## src/rtl/calc_pkg.sv

```systemverilog
// Shared widths and ALU opcodes for the calculator register-file datapath.
package calc_pkg;

  localparam int DEF_WIDTH = 4;
  localparam int DEF_NREGS = 4;

  // control[2] inverts operand B; control[1:0] picks AND / OR / SUM / SLT.
  localparam logic [2:0] OP_AND  = 3'b000;
  localparam logic [2:0] OP_OR   = 3'b001;
  localparam logic [2:0] OP_ADD  = 3'b010;
  localparam logic [2:0] OP_RSV  = 3'b011;
  localparam logic [2:0] OP_ANDN = 3'b100;
  localparam logic [2:0] OP_ORN  = 3'b101;
  localparam logic [2:0] OP_SUB  = 3'b110;
  localparam logic [2:0] OP_SLT  = 3'b111;

endpackage

```

## src/rtl/calculator_rf_if.sv

```systemverilog
// Operand/command bundle between a driver and the calculator register file.
interface calculator_rf_if
  import calc_pkg::*;
#(
  parameter int WIDTH = DEF_WIDTH,
  parameter int NREGS = DEF_NREGS
);
  localparam int AW = $clog2(NREGS);

  logic [AW-1:0]    rd_addr;
  logic [AW-1:0]    we_addr;
  logic [2:0]       control;
  logic [WIDTH-1:0] immediate;
  logic [WIDTH-1:0] rd_data;

  modport master (
    output rd_addr, we_addr, control, immediate,
    input  rd_data
  );

  modport slave (
    input  rd_addr, we_addr, control, immediate,
    output rd_data
  );
endinterface

```

## src/rtl/calc_alu.sv

```systemverilog
// Combinational ALU: A op (optionally inverted) B, including signed set-less-than.
module calc_alu
  import calc_pkg::*;
#(
  parameter int WIDTH = DEF_WIDTH
) (
  input  logic [WIDTH-1:0] a,
  input  logic [WIDTH-1:0] b,
  input  logic [2:0]       control,
  output logic [WIDTH-1:0] result
);

  logic [WIDTH-1:0] bx;
  logic [WIDTH-1:0] sum;
  logic             ovf;

  // Shared adder: with control[2] set, A + ~B + 1 is A - B, which SLT reuses.
  always_comb begin
    bx     = control[2] ? ~b : b;
    sum    = a + bx + {{(WIDTH-1){1'b0}}, control[2]};
    ovf    = (a[WIDTH-1] != b[WIDTH-1]) && (sum[WIDTH-1] != a[WIDTH-1]);
    result = '0;
    case (control)
      OP_AND:  result = a & bx;
      OP_OR:   result = a | bx;
      OP_ADD:  result = sum;
      OP_RSV:  result = '0;
      OP_ANDN: result = a & bx;
      OP_ORN:  result = a | bx;
      OP_SUB:  result = sum;
      OP_SLT:  result = {{(WIDTH-1){1'b0}}, sum[WIDTH-1] ^ ovf};
      default: result = '0;
    endcase
  end

endmodule

```

## src/rtl/calculator_rf.sv

```systemverilog
// Register file whose addressed entry feeds the ALU; the result is written back every clock.
module calculator_rf
  import calc_pkg::*;
#(
  parameter int WIDTH = DEF_WIDTH,
  parameter int NREGS = DEF_NREGS
) (
  input logic            clk,
  input logic            rst_n,
  calculator_rf_if.slave bus
);

  logic [WIDTH-1:0] regs [NREGS];
  logic [WIDTH-1:0] alu_result;

  assign bus.rd_data = regs[bus.rd_addr];

  calc_alu #(.WIDTH(WIDTH)) u_alu (
    .a       (regs[bus.rd_addr]),
    .b       (bus.immediate),
    .control (bus.control),
    .result  (alu_result)
  );

  // No write enable: every edge out of reset commits the ALU result to we_addr.
  always_ff @(posedge clk or negedge rst_n) begin
    if (!rst_n) begin
      for (int i = 0; i < NREGS; i++) regs[i] <= '0;
    end else begin
      regs[bus.we_addr] <= alu_result;
    end
  end

endmodule

```

## src/flat_wrapper.sv

```systemverilog
// flat-port wrapper written by rule: the top's interface ports become plain ports
module calculator_rf_flat import calc_pkg::*;
#(
  parameter int WIDTH = DEF_WIDTH,
  parameter int NREGS = DEF_NREGS
)
  (clk, rst_n, bus_rd_addr, bus_we_addr, bus_control, bus_immediate, bus_rd_data);
  calculator_rf_if #(.WIDTH(WIDTH), .NREGS(NREGS)) bus_i ();
  input logic clk;
  input logic rst_n;
  input wire logic [$bits(bus_i.rd_addr)-1:0] bus_rd_addr;
  input wire logic [$bits(bus_i.we_addr)-1:0] bus_we_addr;
  input wire logic [$bits(bus_i.control)-1:0] bus_control;
  input wire logic [$bits(bus_i.immediate)-1:0] bus_immediate;
  output wire logic [$bits(bus_i.rd_data)-1:0] bus_rd_data;
  assign bus_i.rd_addr = bus_rd_addr;
  assign bus_i.we_addr = bus_we_addr;
  assign bus_i.control = bus_control;
  assign bus_i.immediate = bus_immediate;
  assign bus_rd_data = bus_i.rd_data;
  calculator_rf #(.WIDTH(WIDTH), .NREGS(NREGS)) u_core (.clk(clk), .rst_n(rst_n), .bus(bus_i));
endmodule
```

## config.mk

```make
export PLATFORM = asap7
export DESIGN_NAME = calculator_rf_flat
export DESIGN_NICKNAME = d
export VERILOG_FILES = /design/src/rtl/calc_pkg.sv /design/src/rtl/calculator_rf_if.sv /design/src/rtl/calc_alu.sv /design/src/rtl/calculator_rf.sv /design/src/flat_wrapper.sv
export SDC_FILE = /design/constraint.sdc
export NUM_CORES = 1
export LEC_CHECK = 0
export ABC_AREA = 1
export BUFFER_PORTS_ARGS = -buffer_cell BUFx4_ASAP7_75t_R
export CORE_UTILIZATION = 47
export CORNER = TC
export CTS_BUF_LIST = BUFx8_ASAP7_75t_R BUFx16f_ASAP7_75t_R
export DETAILED_ROUTE_END_ITERATION = 12
export PLACE_DENSITY = 0.75
export SYNTH_ARGS = -nofsm -noshare
export SYNTH_HDL_FRONTEND = slang
export SYNTH_HIERARCHICAL = 1
export SYNTH_MINIMUM_KEEP_SIZE = 0
export SYNTH_SLANG_ARGS = --single-unit
```

## constraint.sdc

```tcl
# times in ps, capacitances in fF
create_clock -name clk -period 730 [get_ports clk]
set_clock_uncertainty 15 [all_clocks]
set_input_delay 182.5 -clock clk [delete_from_list [all_inputs] [get_ports clk]]
set_output_delay 182.5 -clock clk [all_outputs]
set_load 2 [all_outputs]
```

==> results of run 1 <==
layout by cell type (no fill, tap or decap):
master / instances
AND2x2: 2
OAI21x1: 28
XOR2x2: 5
INVx5: 1
BUFx4: 16
NOR2x1: 31
AO32x1: 1
OA21x2: 1
AND2x4: 1
INVx2: 3
OR3x1: 2
NAND2x1: 21
BUFx8: 4
DFFASRHQNx1: 16
INVx1: 17
AOI21x1: 4
FAx1: 1
TIEHIx1: 16
NOR2x2: 2
OAI22x1: 1
XNOR2x2: 1
AO21x1: 10
MAJx2: 1
final timing paths:
kind,end,cells after the start,slack [ps]
max reg2reg,u_core/regs[11],13,383
min,u_core/regs[0],1,43
max,bus_rd_data[1],6,193
max in group asynchronous,u_core/regs[10],1,560
min reg2reg,u_core/regs[0],1,43
min in group asynchronous,u_core/regs[12],1,127
area by class of cell:
cell class	instances	area, um2	share of cell area
clock buffer	4	0.6998	0.03034
inverter	21	1.021	0.04425
multi-input combinational	112	11.61	0.5032
sequential	16	6.065	0.2630
tap	46	1.341	0.05815
tie	16	0.6998	0.03034
timing repair buffer	16	1.633	0.07080
critical path, delay by kind of cell:
| family | cells | cell delay (ps) |
|---|---|---|
| AND/OR/NAND/NOR | 3 | 60 |
| buffers and inverters | 3 | 93 |
per-stage QoR:
step | util | instance area, um2 | std cells
floorplan | - | 20.24 | 170
global placement | 0.5605 | 22.37 | 227
CTS | 0.5780 | 23.07 | 231
finish | 0.5780 | 23.07 | 231
detailed placement | 0.5605 | 22.37 | 227
global route | 0.5780 | 23.07 | 231
cells by family after synthesis:
logic type,after synthesis,synth area share
buffers and inverters,26,0.09531
DFF,16,0.3098
and+or+nand+nor,59,0.2725
other,1,0.002234
adders and majority gates,2,0.01713
AOI/OAI and AO/OA,45,0.2539
xor gates and xnor gates,6,0.04914
cell usage after synthesis (all sizes together):
master and n:
NOR2 33, OAI21 28, INV 21, NAND2 21, DFFASRHQN 16, AO21 10, BUF 5, XOR2 5
AOI21 4, AND2 3, OR3 2, AO32 1, FA 1, MAJ 1, OA21 1, OAI22 1
TIEHI 1, XNOR2 1
where the power goes:
group          internal (mW)  switching [mW]  total, mW
Sequential            0.0274         0.00468     0.0321
Clock                 0.0185         0.00860     0.0271
Combinational         0.0162          0.0234     0.0396
routing by layer:
metal | vias up | GRT usage
M1 | 531 | -
M2 | 667 | 0.1359
M3 | 59 | 0.1311
M4 | 14 | 0.01921
M5 | 0 | 0.01764
M6 | 0 | 0
M7 | - | 0
==> results.cfg, run 1 <==
[drt]
m3_length_um = 164
drtIter0Drc = 12
drtAntennaViolNets = 0
wl_um = 327
first_pass_iters = 2
dr_wl_m4_um = 30
vias_per_cell = 5.502
routed-via-count = 1271
routedWlPerCell_um = 1.416
routed.top_layer = M5
drc = 0
wl_m2_um = 118

[floorplanning]
io_pins = 17
core_um2 = 39.91
start_util = 0.4907
dieArea_um2 = 71.47
rows = 23
die_w_um = 8.454
dieHeight_um = 8.454

[setup_path]
worstSetupStartpoint = bus_rd_addr[0]
r2r-start = u_core/regs[12]
cp-start-kind = input port
crit_chain = BUFx4 -> INVx5 -> NOR2x1 -> NOR2x1 -> NOR2x1 -> BUFx4
crit_top_cell = NOR2x1
crit_fanout = 9
critical_path_class = in -> out
required_ps = 533
worst_setup_path_end_kind = output pin
arrival_ps = 339
crit_slowest_cell = BUFx4
crit_path_max_incr_delay_ps = 42

[cells_and_area]
top_register = u_core/regs
antenna_cells = 0
areaGrowthSynthToFinish_pct = 17.80
reg_top3 = u_core/regs x16
nets = 200
fillers = 210
drive_above_1_share = 0.2000
largest_reg_flops = 16

[run_status]
status = finished, final reports clean

[global_routing]
grt_overflow = 0
grt_max_degree = 17
first_global_vias = 1317
grt_pass1_wl_um = 559
track_usage = 0.06253

[logic_synthesis]
seq_area_frac_synth = 0.3098
synthCells = 155
ys_types = 23
synth_area_leaders = DFFASRHQNx1 31%, OAI21x1 17%, NOR2x1 14%
syn_avg_cell_area_um2 = 0.1263
synth_seq_cells = 16
yosysWarnings = 34
synth_area_um2 = 19.58
yosysTopAreaCell = DFFASRHQNx1
synthDominantCellAreaShare = 0.3098

[clock_tree]
numCtsBuffers = 3
post-cts-setup-buffers = 0
cts_sinks = 16
cts_max_level = 1
cts_hold_buf = 0
clk_pin_slew_worst_paths_ps = 13
cts_tree = built
clk_latency_ps = 44
cts_buffer_depth = 2
cts_resized = 0
cts-root-buf = BUFx8

[sta]
finalSetupViolations = 0
min_period_over_period = 0.7351
whs_ps = 43.34
grt_setup_unrepaired = false
tns_ps = 0
finalMaxSlewViolations = 0
slew_headroom = 0.8013
hold_violations = 0
fin_crit_ps = 536.6
finalWorstSetupSlack_ps = 193.4
max_freq_mhz = 1864
worstMarginPinSlew_ps = 63.58

[power_and_ir_drop]
ir_drop_mv = 1.721
p_leak_nw = 14.39
total_power_mw = 0.09878
cellPowerDensity_nw_per_um2 = 4283

[min_path]
min_path_type = reg -> reg
hold_path.startpoint = u_core/regs[0]

[place]
place_congestion = 0.5218
place_hpwl_um = 277.8
port_buffers = 16
pre_cts_ws_ps = 194.7

[flow_run]
cap_violations = 0
(Power assumes the default switching activity.)
==> inputs of run 2 (changes only) <==
Settings changed: ABC_AREA 1 to 0.
Clock period 730 ps to 515 ps, I/O delays scaled along.
==> run 2 against run 1 <==
Net effect:
- routed wire length decreased by 0.31%
- first-iteration DRC count decreased by 33%
- utilization increased by 1.2 points
- sequential power increased by 38%
- die area decreased by 6.6%
- power increased by 44%
- combinational power increased by 48%
- clock power increased by 42%
- synthesized cell count decreased by 7.1%
- flip-flop and latch count unchanged
- non-clock buffer count increased by 2
- critical endpoint is now u_core/regs[2]
==> results.cfg, run 2 <==
[run_status]
status = finished, final reports clean

[sta]
tns_ps = 0
finalWorstSetupSlack_ps = 63.34
slew_headroom = 0.8484
min_period_over_period = 0.8770
hold_violations = 0
finalMaxSlewViolations = 0
fin_crit_ps = 451.7
grt_setup_unrepaired = false
max_freq_mhz = 2214
finalSetupViolations = 0
worstMarginPinSlew_ps = 48.50

[setup_path]
crit_chain = BUFx4 -> INVx1 -> OA211x2 -> AO21x2 -> AND2x2 -> AO21x1 -> FAx1 -> AND3x1 -> AOI21x1 -> OAI22x1 -> AO22x1 -> AND3x1 -> AO21x1
critical_path_class = in -> reg
cp-start-kind = input port
r2r_setup_slack_ps = 116
worst_setup_path_end_kind = flop
crit_fanout = 5
worstRegToRegCells = 12
crit_family = compound AO/OA/AOI/OAI gates
arrival_ps = 463
crit_slowest_cell = OA211x2
crit_buf_inv = 2
required_ps = 526
r2r-start = u_core/regs[4]
r2r-end = u_core/regs[2]
crit_path_max_incr_delay_ps = 39

[min_path]
hold_path.startpoint = u_core/regs[12]
hold_depth = 2
whs_endpoint = u_core/regs[12]
min_path_type = reg -> reg

[clock_tree]
cts_tree = built
cts_resized = 0
cts-root-buf = BUFx8
cts_buffer_depth = 2
post-cts-setup-buffers = 0
clk_pin_slew_worst_paths_ps = 13
cts_hold_buf = 0
numCtsBuffers = 3
cts_sinks = 16
cts_max_level = 1
clk_latency_ps = 44

[power_and_ir_drop]
p_seq_frac = 0.313
power_switching_mw = 0.04574
ir_drop_mv = 1.800
p_leak_nw = 14.23
internal-power_mw = 0.09600
p_clk_frac = 0.272
comb_power_share = 0.414
switching_share = 0.3227
cellPowerDensity_nw_per_um2 = 6632

[cells_and_area]
final_common_cell = INVx1
areaGrowthSynthToFinish_pct = 19.48
top_register = u_core/regs
finalInstanceArea_um2 = 21.37
largest_reg_flops = 16
fin_util = 0.5897
final_cell_mix = 27 x INVx1, 19 x AO21x1, 16 x BUFx4, 16 x DFFASRHQNx1, 16 x TIEHIx1
drive_above_1_share = 0.3046
reg_top3 = u_core/regs x16
nets = 189
antenna_cells = 0

[logic_synthesis]
yosysWarnings = 34
synth_area_um2 = 17.89
async_reset_ff_frac = 1.000
synth_commonest_cells = 27 x INVx1, 19 x AO21x1, 16 x DFFASRHQNx1
synth_flop_cell = DFFASRHQNx1
synthCells = 144
yosysTopAreaCell = DFFASRHQNx1
synth_most_common_cell = INVx1
synthDominantCellAreaShare = 0.3390
ys_types = 26
synth_seq_cells = 16
syn_avg_cell_area_um2 = 0.1242
seq_area_frac_synth = 0.3390
synth_area_leaders = DFFASRHQNx1 34%, AO21x1 9.3%, AND3x1 6.8%

[floorplanning]
core_um2 = 36.25
rows = 22
dieArea_um2 = 66.73
io_pins = 17
die_w_um = 8.169
dieHeight_um = 8.169
start_util = 0.4936

[drt]
routedWlPerCell_um = 1.495
routed-via-count = 1272
drtIter0Drc = 8
wl_um = 326
drtAntennaViolNets = 0
vias_per_cell = 5.835
first_pass_iters = 5
drc = 0

[place]
postPlaceCellArea_um2 = 20.67
place_hpwl_um = 265.2
pre_cts_ws_ps = 17.86
place_congestion = 0.5123
port_buffers = 16

[global_routing]
grt_overflow = 0
grt_max_degree = 17
grt_pass1_wl_um = 544
first_global_vias = 1244
track_usage = 0.06310

[flow_run]
cap_violations = 0
[run 2: worst max-delay path by stage]
stage                   start               to  slack, ps  depth (start not counted)
2_1_floorplan  bus_rd_addr[1]  u_core/regs[10]         25                         14
3_3_place_gp   bus_rd_addr[0]  u_core/regs[10]         25                         13
3_5_place_dp   bus_rd_addr[0]   u_core/regs[2]         18                         13
4_1_cts        bus_rd_addr[0]   u_core/regs[2]         63                         13
5_1_grt        bus_rd_addr[0]   u_core/regs[2]         53                         13
6_report       bus_rd_addr[0]   u_core/regs[2]         63                         13
[run 2: final cells by class]
class | count | area (um2)
multi-input combinational | 93 | 9.637
tie | 16 | 0.6998
sequential | 16 | 6.065
inverter | 27 | 1.181
timing repair buffer | 18 | 1.808
clock buffer | 4 | 0.6998
fill | 205 | 14.87
tap | 44 | 1.283
[run 2: routing by layer]
metal	routed length, um	track usage
M2	117	0.1289
M4	26	0.01734
M5	11	0.01819
M6	0	0
M3	172	0.1410
M7	0	0
[run 2: worst register-to-register path, delay by kind of cell, from the launching register on]
family / cells / stage delay, ps
simple gates: 4 / 96
compound gates: 7 / 175
fa+ha+maj: 1 / 33
flops: 1 / 62
[run 2: kinds of logic (layout without fill, tap and decap cells)]
logic type / count (synthesis) / in the layout / synth area share
AOI/OAI and AO/OA: 41 / 41 / 0.2380
xor gates and xnor gates: 6 / 6 / 0.05379
adders and majority gates: 6 / 6 / 0.04808
buffers and inverters: 34 / 49 / 0.1198
DFF: 16 / 16 / 0.3390
other: 1 / 16 / 0.002445
and+or+nand+nor: 40 / 40 / 0.1989
[run 2: power groups by stage]
| stage | registers (mW) | logic (mW) | clock network (mW) |
|---|---|---|---|
| after floorplan | 0.0444 | 0.0488 | 0 |
| after global placement | 0.0450 | 0.0581 | 0 |
| after detailed placement | 0.0451 | 0.0586 | 0 |
| after CTS | 0.0444 | 0.0590 | 0.0392 |
| after global routing | 0.0447 | 0.0616 | 0.0402 |
| final | 0.0444 | 0.0587 | 0.0386 |
[run 2: stage by stage]
step / std cells / hold slack [ps] / total power [mW]
5_1_grt: 218 / 57.19 / 0.1466
3_3_place_gp: 214 / 55.70 / 0.1031
4_1_cts: 218 / 55.64 / 0.1427
3_5_place_dp: 214 / 55.19 / 0.1037
2_1_floorplan: 159 / 53.16 / 0.09322
6_report: 218 / 55.35 / 0.1418
==> inputs of run 3 (changes only) <==
Clock period 515 ps to 546 ps, I/O delays scaled along.
==> run 3 against run 2 <==
Net effect:
- hold slack improved by 0.39 ps
- die area did not move
- power fell by 5.8%
- via count rose by 2.3%
- critical path type unchanged
- largest power group unchanged
- highest routed layer unchanged
==> results.cfg, run 3 (synthesis results as in run 2) <==
[drt]
wl_m2_um = 109
routed-via-count = 1301
drtAntennaViolNets = 0
dr_wl_m4_um = 26
drtIter0Drc = 19
routed.top_layer = M5
m3_length_um = 169
vias_per_cell = 6.023
first_pass_iters = 4
drc = 0
routedWlPerCell_um = 1.481
wl_um = 320

[run_status]
status = finished, final reports clean

[setup_path]
worstRegToRegCells = 12
r2r_setup_slack_ps = 137
worstSetupStartpoint = bus_rd_addr[1]
worst_setup_path_end_kind = flop
critPathCapture = u_core/regs[10]
required_ps = 557
arrival_ps = 488
cp-start-kind = input port
critical_path_class = in -> reg
r2r-start = u_core/regs[4]
r2r-end = u_core/regs[10]
crit_fanout = 16

[global_routing]
first_global_vias = 1254
track_usage = 0.06178
grt_max_degree = 17
grt_pass1_wl_um = 536
grt_overflow = 0

[cells_and_area]
final_cells = 216
largest_reg_flops = 16
nets = 187
top_register = u_core/regs
reg_top3 = u_core/regs x16
final_cell_mix = 27 x INVx1, 19 x AO21x1, 16 x BUFx4, 16 x DFFASRHQNx1, 16 x TIEHIx1
areaGrowthSynthToFinish_pct = 18.50
fillers = 196
antenna_cells = 0
drive_above_1_share = 0.2965
final_common_cell = INVx1

[clock_tree]
post-cts-setup-buffers = 0
clk_pin_slew_worst_paths_ps = 14
cts_resized = 0
cts_hold_buf = 0
cts_tree = built
clk_latency_ps = 44
cts-root-buf = BUFx8
cts_max_level = 1
numCtsBuffers = 3
cts_sinks = 16
cts_buffer_depth = 2

[floorplanning]
die_w_um = 8.169
core_um2 = 36.25
rows = 22
dieHeight_um = 8.169
dieArea_um2 = 66.73
io_pins = 17
start_util = 0.4936

[sta]
worstMarginPinSlew_ps = 63.81
finalWorstSetupSlack_ps = 69.80
max_freq_mhz = 2100
grt_setup_unrepaired = false
slew_headroom = 0.8006
tns_ps = 0
min_period_over_period = 0.8722
finalSetupViolations = 0
fin_crit_ps = 476.2
hold_violations = 0
finalMaxSlewViolations = 0

[place]
pre_cts_ws_ps = 23.57
place_inst = 212
port_buffers = 16
place_congestion = 0.4748
place_hpwl_um = 257.8

[power_and_ir_drop]
cellPowerDensity_nw_per_um2 = 6301
ir_drop_mv = 2.056
total_power_mw = 0.1336
p_leak_nw = 14.01

[min_path]
min_path_type = reg -> reg

[flow_run]
cap_violations = 0
run 3: cell types whose count changed in the layout (fill, tap and decap cells not counted), sizes merged:
cell	previous run	this run
BUF	22	20
run 3: worst min-delay path by stage:
stage,slack [ps],to,start,depth (start not counted)
3_3_place_gp,55,u_core/regs[2],u_core/regs[2],2
6_report,56,u_core/regs[12],u_core/regs[12],2
2_1_floorplan,53,u_core/regs[0],u_core/regs[0],2
4_1_cts,56,u_core/regs[0],u_core/regs[0],2
5_1_grt,59,u_core/regs[3],u_core/regs[3],2
3_5_place_dp,55,u_core/regs[3],u_core/regs[3],2
run 3: area by class of cell:
class                      count  area (um2)  area share
tie                           16      0.6998     0.03301
clock buffer                   4      0.6998     0.03301
sequential                    16       6.065      0.2861
tap                           44       1.283     0.06052
multi-input combinational     93       9.637      0.4546
timing repair buffer          16       1.633     0.07703
inverter                      27       1.181     0.05571
run 3: through the flow:
step                      utilization  hold slack, ps  area, um2
final                          0.5849           55.74      21.20
after global routing           0.5849           58.59      21.20
after CTS                      0.5849           55.57      21.20
after detailed placement       0.5656           55.36      20.50
after global placement         0.5656           55.32      20.50
after floorplan                     -           53.16      18.55
run 3: worst max-delay path, cell delays in order:
cell     delay (ps)
BUFx4            34
NAND2x1          11
OA211x2          36
AO21x2           31
AND2x2           21
AO21x1           33
FAx1             41
AND3x1           38
AOI21x1          11
OAI22x1          14
AO22x1           34
AND3x1           27
AO21x1           17
run 3: power breakdown:
| part | internal (mW) | switching (mW) | leakage [nW] |
|---|---|---|---|
| combinational | 0.0277 | 0.0268 | 10.4 |
| sequential | 0.0375 | 0.00447 | 2.67 |
| clock | 0.0248 | 0.0124 | 0.955 |
| total | 0.0899 | 0.0437 | 14.0 |
run 3: metal layers:
| layer | vias up | GRT usage |
|---|---|---|
| M7 | - | 0 |
| M6 | 0 | 0 |
| M5 | 0 | 0.02209 |
| M4 | 18 | 0.01486 |
| M3 | 83 | 0.1372 |
| M2 | 693 | 0.1254 |
| M1 | 507 | - |
